### src/rtl/ymux_pkg.sv
// Shared constants and width helpers for the round-robin multiplexer.
// The YMUX_RR_STATS_EN build adds a transfer counter of width CNT_W.
package ymux_pkg;

  localparam int unsigned CNT_W = 16;

  // Ceiling log2; returns 0 for n <= 1.
  function automatic int unsigned clog2(input int unsigned n);
    int unsigned r;
    r = 0;
    for (int unsigned v = (n > 0) ? n - 1 : 0; v > 0; v = v >> 1) begin
      r++;
    end
    return r;
  endfunction

  // Grant index width: never narrower than one bit, even for a single channel.
  function automatic int unsigned sel_width(input int unsigned n);
    return (n > 1) ? clog2(n) : 1;
  endfunction

endpackage

### src/rtl/ymux_rr_pick.sv
// Combinational round-robin picker: first requester at or after ptr, wrapping.
module ymux_rr_pick import ymux_pkg::*; #(
  parameter int unsigned N = 4,
  localparam int unsigned SELW = sel_width(N)
) (
  input  logic [N-1:0]    req,
  input  logic [SELW-1:0] ptr,
  output logic [SELW-1:0] grant,
  output logic            any
);

  always_comb begin
    grant = '0;
    any   = 1'b0;
    // Upper pass covers ptr..N-1, lower pass wraps to 0..ptr-1.
    for (int unsigned i = 0; i < N; i++) begin
      if (!any && req[i] && (i >= 32'(ptr))) begin
        any   = 1'b1;
        grant = SELW'(i);
      end
    end
    for (int unsigned i = 0; i < N; i++) begin
      if (!any && req[i] && (i < 32'(ptr))) begin
        any   = 1'b1;
        grant = SELW'(i);
      end
    end
  end

endmodule

### src/rtl/ymux_rr_arb.sv
// N-channel valid/ready multiplexer with round-robin select and one registered output stage.
// Defining YMUX_RR_STATS_EN adds the xfer_count output (transfers out, wrapping).
module ymux_rr_arb import ymux_pkg::*; #(
  parameter int unsigned W = 32,
  parameter int unsigned N = 4,
  localparam int unsigned SELW = sel_width(N)
) (
  input  logic               clk,
  input  logic               reset,
  input  logic [N-1:0]       in_valid,
  input  logic [N*W-1:0]     in_data,
  output logic [N-1:0]       in_ready,
  output logic               out_valid,
  output logic [W-1:0]       out_data,
  output logic [SELW-1:0]    out_sel,
  input  logic               out_ready
`ifdef YMUX_RR_STATS_EN
  ,
  output logic [CNT_W-1:0]   xfer_count
`endif
);

  logic [SELW-1:0] ptr_q, ptr_d;
  logic [SELW-1:0] grant, ptr_adv;
  logic            any;
  logic            can_load, xfer_in, xfer_out;
  logic [W-1:0]    grant_data;

  logic            out_valid_q, out_valid_d;
  logic [W-1:0]    out_data_q, out_data_d;
  logic [SELW-1:0] out_sel_q, out_sel_d;

  ymux_rr_pick #(
    .N (N)
  ) u_pick (
    .req   (in_valid),
    .ptr   (ptr_q),
    .grant (grant),
    .any   (any)
  );

  assign can_load = !out_valid_q || out_ready;
  assign xfer_in  = can_load && any && !reset;
  assign xfer_out = out_valid_q && out_ready && !reset;

  always_comb begin
    in_ready   = '0;
    grant_data = '0;
    for (int unsigned k = 0; k < N; k++) begin
      if (grant == SELW'(k)) begin
        in_ready[k] = xfer_in;
        grant_data  = in_data[k*W +: W];
      end
    end
  end

  // Pointer moves just past the winner so it becomes lowest priority next time.
  always_comb begin
    ptr_adv = '0;
    if (N > 1 && grant != SELW'(N - 1)) begin
      ptr_adv = grant + SELW'(1);
    end
  end

  always_comb begin
    out_valid_d = out_valid_q;
    out_data_d  = out_data_q;
    out_sel_d   = out_sel_q;
    ptr_d       = ptr_q;
    if (xfer_in) begin
      out_valid_d = 1'b1;
      out_data_d  = grant_data;
      out_sel_d   = grant;
      ptr_d       = ptr_adv;
    end else if (xfer_out) begin
      out_valid_d = 1'b0;
    end
  end

  always_ff @(posedge clk) begin
    if (reset) begin
      out_valid_q <= 1'b0;
      out_data_q  <= '0;
      out_sel_q   <= '0;
      ptr_q       <= '0;
    end else begin
      out_valid_q <= out_valid_d;
      out_data_q  <= out_data_d;
      out_sel_q   <= out_sel_d;
      ptr_q       <= ptr_d;
    end
  end

  assign out_valid = out_valid_q;
  assign out_data  = out_data_q;
  assign out_sel   = out_sel_q;

`ifdef YMUX_RR_STATS_EN
  logic [CNT_W-1:0] cnt_q;

  always_ff @(posedge clk) begin
    if (reset) begin
      cnt_q <= '0;
    end else if (xfer_out) begin
      cnt_q <= cnt_q + CNT_W'(1);
    end
  end

  assign xfer_count = cnt_q;
`endif

  ready_onehot: assert property (@(posedge clk) disable iff (reset) $onehot0(in_ready));

endmodule

### config.mk
export PLATFORM = ihp-sg13g2
export DESIGN_NAME = ymux_rr_arb
export DESIGN_NICKNAME = d
export VERILOG_FILES = /design/src/rtl/ymux_pkg.sv /design/src/rtl/ymux_rr_pick.sv /design/src/rtl/ymux_rr_arb.sv
export SDC_FILE = /design/constraint.sdc
export NUM_CORES = 1
export LEC_CHECK = 0
export BUFFER_PORTS_ARGS = -buffer_cell sg13g2_buf_2
export CORE_UTILIZATION = 40
export DETAILED_ROUTE_END_ITERATION = 12
export PLACE_DENSITY = 0.87
export RECOVER_POWER = 100
export SLEW_MARGIN = 20
export SYNTH_ARGS = -nofsm -noshare
export SYNTH_HDL_FRONTEND = slang
export SYNTH_SLANG_ARGS = --single-unit
### constraint.sdc
create_clock -name clk -period 1.2 [get_ports clk]
set_input_delay 0.24 -clock clk [delete_from_list [all_inputs] [get_ports clk]]
set_output_delay 0.24 -clock clk [all_outputs]
set_load 0.005 [all_outputs]
==> flow_summary.json, run 1 <==
{
  "nWellTaps": 0,
  "cts_inserted_buffers": 9,
  "cts.sinks": 37,
  "ir_drop_v": 0.00631,
  "post-place-ws_ns": -0.199,
  "vias": 3518,
  "ys_seq_elements": 37,
  "ys.flop_type": "dfrbpq_1",
  "grt_pass1_vias": 3506,
  "post-synth-top-count-cell": "nand3_1",
  "startpoint_type": "primary input",
  "placed_cell_area_um2": 7110,
  "yosysTopAreaCell": "dfrbpq_1",
  "place.gp.congestion": 0.608,
  "critPathMaxStageDelay_ns": 0.26,
  "yosysSeqAreaShare": 0.372,
  "holdWs_ns": 0.207,
  "syn_area_per_cell_um2": 14.2,
  "grt_overflow_total": 0,
  "finalInstanceArea_um2": 7750,
  "grtUsageTotal": 0.102,
  "clk_latency_ns": 0.22,
  "portBuffers": 173,
  "min_period_ns": 1.34,
  "rsz0062_at_grt": "true",
  "dr.pass1.iters": 4,
  "die_width_um": 145,
  "finalMaxSlewViolations": 0,
  "critical_path_class": "in -> reg",
  "yosysWarnings": 1,
  "slew_headroom": 0.915,
  "timing.final.crit_share": 1.12,
  "grt_pass1_wl_um": 24500,
  "fin_skew_ns": 0.00499,
  "crit_fanout": 8,
  "cts_tree": "built",
  "worst_ep_arrival_time_ns": 1.43,
  "viasPerCell": 5.61,
  "drv_cap": 0,
  "drcViolationCount": 0,
  "hold_path_class": "in -> reg",
  "path_cells": "buf_4 -> or4_2 -> nand3b_1 -> buf_2 -> buf_8 -> nor2b_2 -> buf_8 -> buf_2 -> buf_8 -> buf_8 -> a22oi_1 -> nand3_1",
  "area_growth_pct": 58.9,
  "cp_data_required_time_ns": 1.29,
  "max_freq_mhz": 745,
  "core_area_um2": 11600,
  "fin_ws_ns": -0.142,
  "power.density_nw_per_um2": 442,
  "final_antenna_net_count": 0,
  "yosys-top-cells-count": "64 x nand3_1, 37 x dfrbpq_1, 36 x inv_1, 34 x nand2_1, 33 x a21o_1",
  "grt_max_degree": 9,
  "num_io_pins": 174,
  "crit_top_cell": "buf_8",
  "yosysTopAreaCellShare": 0.372,
  "antenna_found_initial": 0,
  "start_util": 0.419,
  "drv_fanout": 0,
  "setup_viol": 29,
  "tightestPinTransition_ns": 0.214,
  "wl_per_cell_um": 26.7,
  "cp_slowest_cell": "or4_2",
  "die_y_um": 145,
  "rows": 28,
  "insertedDiodeCount": 0,
  "cp_top_family": "buffers and inverters",
  "crit_path_end_kind": "flop",
  "drt_iter0_drc": 266,
  "layout.nets": 761,
  "cts.clk_slew.worst_paths_ns": 0.04,
  "outcome": "finished, violations left",
  "cp_num_buf_inv": 7,
  "drive_above_1_share": 0.337,
  "yosys.cell_types.count": 25,
  "routed_wl_um": 16800,
  "dieArea_um2": 21200,
  "cts-root-buf": "buf_4",
  "cellLeakagePower_nw": 293,
  "syn_area_um2": 4880,
  "synthTopCellsByArea": "dfrbpq_1 37%, nand3_1 12%, or4_1 9.5%",
  "dp_hpwl_um": 13300,
  "hold_violations": 0,
  "h-tree-depth": 3,
  "hold_buffers": 0,
  "violations": "negative setup slack",
  "syn_inst": 343,
  "cts_buffer_depth": 2
}
## registers in the layout (all words and copies together), names as in the netlist
| signal | cells |
|---|---|
| out_data | 32 |
| out_sel | 2 |
| out_valid | 1 |
| ptr_q | 2 |
## metal layers
layer | share of wire | track usage | vias to the layer above | wire [µm]
Metal5 | 0.000060 | 0 | - | 1
Metal4 | 0.063 | 0.00327 | 2 | 1060
Metal3 | 0.40 | 0.148 | 163 | 6730
Metal2 | 0.54 | 0.275 | 1555 | 8970
Metal1 | - | - | 1798 | -
## stage by stage
stage	TNS, ns	power, mW	cells	util
5_1_grt	-4.00	3.59	627	0.667
4_1_cts	-2.31	3.41	622	0.649
6_report	-2.00	3.42	627	0.667
3_5_place_dp	-5.57	2.77	596	0.611
2_1_floorplan	-0.0234	2.32	379	-
3_3_place_gp	-3.81	2.73	596	0.611
## cell families after synthesis
| family | count (synthesis) | synth area share |
|---|---|---|
| compound gates | 75 | 0.179 |
| simple gates | 160 | 0.324 |
| flops | 37 | 0.372 |
| other cells | 1 | 0.00149 |
| buf+inv | 70 | 0.123 |
## layout by cell type (no fill, tap or decap), types with 3 or more instances in the layout
master    count
buf_2       150
buf_1        81
nand3_1      64
inv_1        38
tiehi        37
dfrbpq_1     34
a21o_1       33
nand2_1      33
a22oi_1      32
or4_1        32
buf_8        29
buf_4        17
nor2_1        7
a21oi_1       5
nor3_1        5
a221oi_1      3
nor2b_1       3
dfrbpq_2      3
## worst paths after layout
kind	cells past startpoint	end	slack, ns	startpoint
worst min-delay path	3	out_data[18]	0.21	in_data[18]
worst min register to register	2	out_sel[1]	0.29	out_sel[1]
worst max-delay path	12	out_data[7]	-0.14	in_valid[0]
worst max register to register	9	out_data[30]	-0.09	ptr_q[1]
## power by group
| part | total, mW | internal, mW | switching [mW] |
|---|---|---|---|
| sequential | 1.94 | 1.88 | 0.0569 |
| clock | 0.577 | 0.282 | 0.295 |
| combinational | 0.909 | 0.492 | 0.417 |
| total | 3.42 | 2.66 | 0.768 |
## final cells by class
type | count | area [µm²]
clock buffer | 9 | 131
multi-input combinational | 235 | 2480
inverter | 36 | 198
clock inverter | 3 | 16.3
sequential | 37 | 1820
tie | 37 | 269
fill | 638 | 3880
timing repair buffer | 270 | 2840
## worst min-delay path: stages
cell     delay [ns]
buf_2          0.06
nand3_1        0.03
nand3_1        0.06
## repair_timing
| action | CTS | global route |
|---|---|---|
| hold endpoints to repair | 0 | 0 |
| setup buffers | 15 | 7 |
| resized for setup | 25 | 33 |
| setup endpoints to repair | 33 | 36 |
| pin swaps | 19 | 21 |
No activity file was read; power rests on OpenSTA's default activity.
==> run 2: changes to the inputs <==
- PLACE_DENSITY: 0.87 -> 0.78
==> run 2 against run 1 <==
The flow still finishes with violations (negative setup slack). Largest cell class unchanged. Setup slack worse by 0.015 ns. First-iteration DRC count decreased by 13%. Non-clock buffer count increased by 4. Utilization shrank 0.59 points.
==> flow_summary.json, run 2 (synthesized netlist as in run 1, its figures left out) <==
{
  "outcome": "finished, violations left",
  "violations": "negative setup slack",
  "register_area_um2": 1820,
  "fin_ws_ns": -0.157,
  "ff2ff_setup_slack_ns": -0.11,
  "r2r_end": "out_data[27]",
  "holdWs_ns": 0.197,
  "die_width_um": 145,
  "multiInputGateArea_um2": 2480,
  "vias": 3408,
  "rows": 28,
  "drive_above_1_share": 0.325,
  "cts.sinks": 37,
  "routed_wl_um": 15900,
  "grt_overflow_total": 0,
  "viasPerCell": 5.40,
  "drcViolationCount": 0,
  "drv_cap": 0,
  "cellLeakagePower_nw": 297,
  "cts.clk_slew.worst_paths_ns": 0.04,
  "dp.cells": 601,
  "finalInstanceArea_um2": 7690,
  "wl_per_cell_um": 25.2,
  "drv_fanout": 0,
  "grt_max_degree": 9,
  "cts_inserted_buffers": 9,
  "combPwrFrac": 0.266,
  "cts_buffer_depth": 2,
  "grt_pass1_wl_um": 23800,
  "startpoint": "ptr_q[1]",
  "dr.pass1.iters": 4,
  "grtUsageTotal": 0.0996,
  "setup_viol": 36,
  "grt_pass1_vias": 3458,
  "core_area_um2": 11600,
  "p_switching_mw": 0.781,
  "hold_path_class": "in -> reg",
  "cp_slowest_cell": "dfrbpq_2",
  "crit_path_end_kind": "output port",
  "h-tree-depth": 3,
  "path_cells": "a21o_1 -> a221oi_1 -> nor2b_2 -> buf_8 -> buf_2",
  "nWellTaps": 0,
  "hold_buffers": 0,
  "tightestPinTransition_ns": 0.227,
  "wl_metal4_um": 419,
  "intPower_mw": 2.67,
  "min_period_ns": 1.36,
  "hold_violations": 0,
  "cts-root-buf": "buf_4",
  "clk_latency_ns": 0.23,
  "drt_iter0_drc": 232,
  "worst_ep_arrival_time_ns": 1.12,
  "placed_cell_area_um2": 7240,
  "portBuffers": 173,
  "metal2_length_um": 8020,
  "power_frac_seq": 0.561,
  "die_y_um": 145,
  "insertedDiodeCount": 0,
  "final_antenna_net_count": 0,
  "power.density_nw_per_um2": 449,
  "finalMaxSlewViolations": 0,
  "worst_r2r_path_depth": 9,
  "dieArea_um2": 21200,
  "layout_commonest_cell": "buf_2",
  "ir_drop_v": 0.00749,
  "cp_data_required_time_ns": 0.96,
  "start_util": 0.419,
  "startpoint_type": "flop",
  "antenna_found_initial": 0,
  "num_io_pins": 174,
  "crit_path_end": "in_ready[1]",
  "largest_reg_flops": 32,
  "setup_tns_ns": -2.98,
  "dp_hpwl_um": 13200,
  "clock_power_share": 0.173,
  "rsz0062_at_grt": "true",
  "place.gp.congestion": 0.598,
  "fin_skew_ns": 0.00839,
  "layout.nets": 765,
  "min_from": "in_data[7]",
  "area_growth_pct": 57.5,
  "stdcell_count": 631,
  "fillers": 634,
  "metal3_length_um": 7440,
  "crit_fanout": 6,
  "critical_path_class": "reg -> out",
  "swShare": 0.226,
  "r2r_start": "ptr_q[1]",
  "slew_headroom": 0.910,
  "cts_tree": "built",
  "max_freq_mhz": 737,
  "critPathMaxStageDelay_ns": 0.21,
  "timing.final.crit_share": 1.13,
  "layout_common_cells": "149 x buf_2, 89 x buf_1, 64 x nand3_1"
}
run 2: how the worst min path moves through the flow:
| stage | slack (ns) | depth (start not counted) | endpoint |
|---|---|---|---|
| after global routing | 0.18 | 3 | out_data[13] |
| after CTS | 0.19 | 3 | out_data[5] |
| after floorplan | 0.27 | 2 | out_sel[1] |
| after detailed placement | 0.28 | 2 | out_sel[1] |
| after global placement | 0.28 | 2 | out_sel[1] |
| final | 0.20 | 3 | out_data[7] |
run 2: power by group through the flow:
stage	clock network [mW]	logic, mW	registers (mW)
finish	0.598	0.918	1.94
global route	0.668	1.00	1.95
CTS	0.613	0.905	1.94
detailed placement	0	0.836	1.96
global placement	0	0.818	1.95
floorplan	0	0.381	1.94
run 2: metrics by stage:
step                      setup WS (ns)  power, mW   util
after floorplan                 -0.0234       2.32      -
after global placement           -0.128       2.77  0.623
after detailed placement         -0.188       2.79  0.623
after CTS                        -0.156       3.46  0.659
after global routing             -0.252       3.62  0.661
final                            -0.157       3.45  0.661
run 2: layout make-up:
type,count,share of cell area
Multi-Input combinational cell,235,0.323
Timing Repair Buffer,274,0.361
Sequential cell,37,0.236
Clock inverter,3,0.00212
Inverter,36,0.0262
Tie cell,37,0.0349
Clock buffer,9,0.0170
run 2: worst max-delay path: cells and delay by family (launching register included):
| family | cells | cell delay (ns) |
|---|---|---|
| and+or+nand+nor | 1 | 0.19 |
| buffers and inverters | 2 | 0.16 |
| DFF | 1 | 0.21 |
| AOI/OAI and AO/OA | 2 | 0.32 |
run 2: metal layers:
| metal | track usage | vias up | share of wire |
|---|---|---|---|
| Metal5 | 0 | - | 0.0023 |
| Metal4 | 0.00196 | 4 | 0.026 |
| Metal3 | 0.162 | 88 | 0.47 |
| Metal2 | 0.245 | 1518 | 0.50 |
| Metal1 | - | 1798 | - |
run 2: timing repair:
action                                 4_1_cts  5_1_grt
gates resized for setup                     20       14
endpoints found under the hold margin        0        0
setup endpoints to repair                   35       36
setup buffers                               17        2
pin swaps                                   19       15
==> run 3: changes to the inputs <==
- CORE_ASPECT_RATIO: not set -> 1.25
- CORE_UTILIZATION: 40 -> 47
- PLACE_DENSITY: 0.78 -> 0.86
- clock period: 1.2 -> 1.55 ns (I/O delays scaled with it)
==> run 3 against run 2 <==
The run now ends clean. Combinational power decreased by 38%. Clock power decreased by 23%. Critical path depth unchanged. Sequential power decreased by 23%. Clock skew decreased by 0.0032 ns. Critical endpoint unchanged.
==> flow_summary.json, run 3 (synthesized netlist as in run 1, its figures left out) <==
{
  "dieArea_um2": 18800,
  "min_to": "out_data[15]",
  "die_width_um": 126,
  "critical_path_class": "reg -> out",
  "portBuffers": 173,
  "setup_tns_ns": 0,
  "dp_hpwl_um": 12800,
  "tightestPinTransition_ns": 0.260,
  "vias": 3284,
  "antenna_found_initial": 0,
  "place.gp.congestion": 0.570,
  "finalInstanceArea_um2": 6900,
  "critPathMaxStageDelay_ns": 0.22,
  "cellLeakagePower_nw": 226,
  "final_antenna_net_count": 0,
  "crit_fanout": 8,
  "routed_wl_um": 15100,
  "grt_overflow_total": 0,
  "startpoint_type": "flop",
  "area_growth_pct": 41.4,
  "grt_pass1_vias": 3306,
  "hold_path_class": "in -> reg",
  "viasPerCell": 5.65,
  "crit_path_end_kind": "output port",
  "rows": 29,
  "min_period_ns": 1.49,
  "cp_data_required_time_ns": 1.24,
  "cts.sinks": 37,
  "cts_buffer_depth": 2,
  "worst_r2r_path_depth": 8,
  "insertedDiodeCount": 0,
  "drcViolationCount": 0,
  "ff2ff_setup_slack_ns": 0.16,
  "setup_viol": 0,
  "drt_iter0_drc": 276,
  "cts_inserted_buffers": 9,
  "cts.clk_slew.worst_paths_ns": 0.05,
  "core_area_um2": 9940,
  "grt_max_degree": 9,
  "ir_drop_v": 0.00408,
  "nWellTaps": 0,
  "hold_violations": 0,
  "path_cells": "a21o_1 -> a221oi_1 -> nor2b_2 -> buf_4 -> buf_2",
  "holdWs_ns": 0.275,
  "finish.utilization": 0.693,
  "drv_cap": 0,
  "largest_reg_flops": 32,
  "drive_above_1_share": 0.293,
  "max_freq_mhz": 670,
  "cts-root-buf": "buf_4",
  "finalMaxSlewViolations": 0,
  "outcome": "finished, final reports clean",
  "cp_slowest_cell": "dfrbpq_2",
  "worst_ep_arrival_time_ns": 1.18,
  "die_y_um": 149,
  "grt_pass1_wl_um": 22600,
  "fin_skew_ns": 0.00515,
  "start_util": 0.491,
  "layout.nets": 715,
  "hold_buffers": 0,
  "layout_common_cells": "146 x buf_2, 69 x buf_1, 64 x nand3_1",
  "drv_fanout": 0,
  "rsz0062_at_grt": "false",
  "min_from": "in_data[47]",
  "clk_latency_ns": 0.22,
  "layout_commonest_cell": "buf_2",
  "dr.pass1.iters": 4,
  "cts_tree": "built",
  "placed_cell_area_um2": 6840,
  "r2r_end": "out_data[24]",
  "h-tree-depth": 3,
  "wl_per_cell_um": 26.1,
  "power_mw": 2.52,
  "grtUsageTotal": 0.110,
  "holdPathStages": 3,
  "timing.final.crit_share": 0.963,
  "num_io_pins": 174,
  "r2r_start": "out_valid",
  "power.density_nw_per_um2": 366,
  "slew_headroom": 0.896
}
## run 3: cell count changes in the layout (fill, tap and decap cells not counted), sizes merged
| cell | before | now |
|---|---|---|
| buf | 283 | 233 |
## run 3: worst max path at each step
stage / end / slack, ns / cells past startpoint / startpoint
finish: in_ready[1] / 0.06 / 5 / ptr_q[1]
global route: in_ready[1] / 0.002 / 5 / ptr_q[1]
CTS: in_ready[1] / 0.03 / 5 / ptr_q[1]
detailed placement: out_data[18] / 0.003 / 9 / in_valid[1]
global placement: out_data[25] / 0.08 / 9 / in_valid[1]
floorplan: in_ready[0] / 0.17 / 5 / in_valid[1]
## run 3: timing repair
action / 4_1_cts / 5_1_grt
resized for setup: 1 / 1
setup buffers: 0 / 1
endpoints found under the setup margin: 1 / 1
pin swaps: 0 / 1
## run 3: cell type report
type | instances | area [µm²]
multi-input cells | 235 | 2460
repair buffers | 224 | 2010
inverters | 36 | 196
clock inverters | 3 | 16.3
flip-flops and latches | 37 | 1810
fillers | 534 | 3050
clock buffers | 9 | 131
tie cells | 37 | 269
## run 3: worst max-delay path, delay by kind of cell, from the launching register on
family,cells,cell delay (ns)
and+or+nand+nor,1,0.18
DFF,1,0.22
AOI/OAI and AO/OA,2,0.34
buffers and inverters,2,0.22
## run 3: metal layers
metal | track usage | wire length [µm] | up-vias
Metal1 | - | - | 1693
Metal2 | 0.297 | 8000 | 1458
Metal3 | 0.155 | 6270 | 133
Metal4 | 0.00763 | 861 | 0
Metal5 | 0 | 0 | -
## run 3: where the power goes
part,switching (mW),internal (mW)
logic,0.287,0.279
clock network,0.240,0.219
registers,0.0441,1.45
total,0.572,1.95
## run 3: through the flow
stage | worst slack [ns] | instances
after floorplan | 0.165 | 379
after global placement | 0.0792 | 568
after detailed placement | 0.00275 | 568
after CTS | 0.0262 | 580
after global routing | 0.00182 | 581
final | 0.0576 | 581
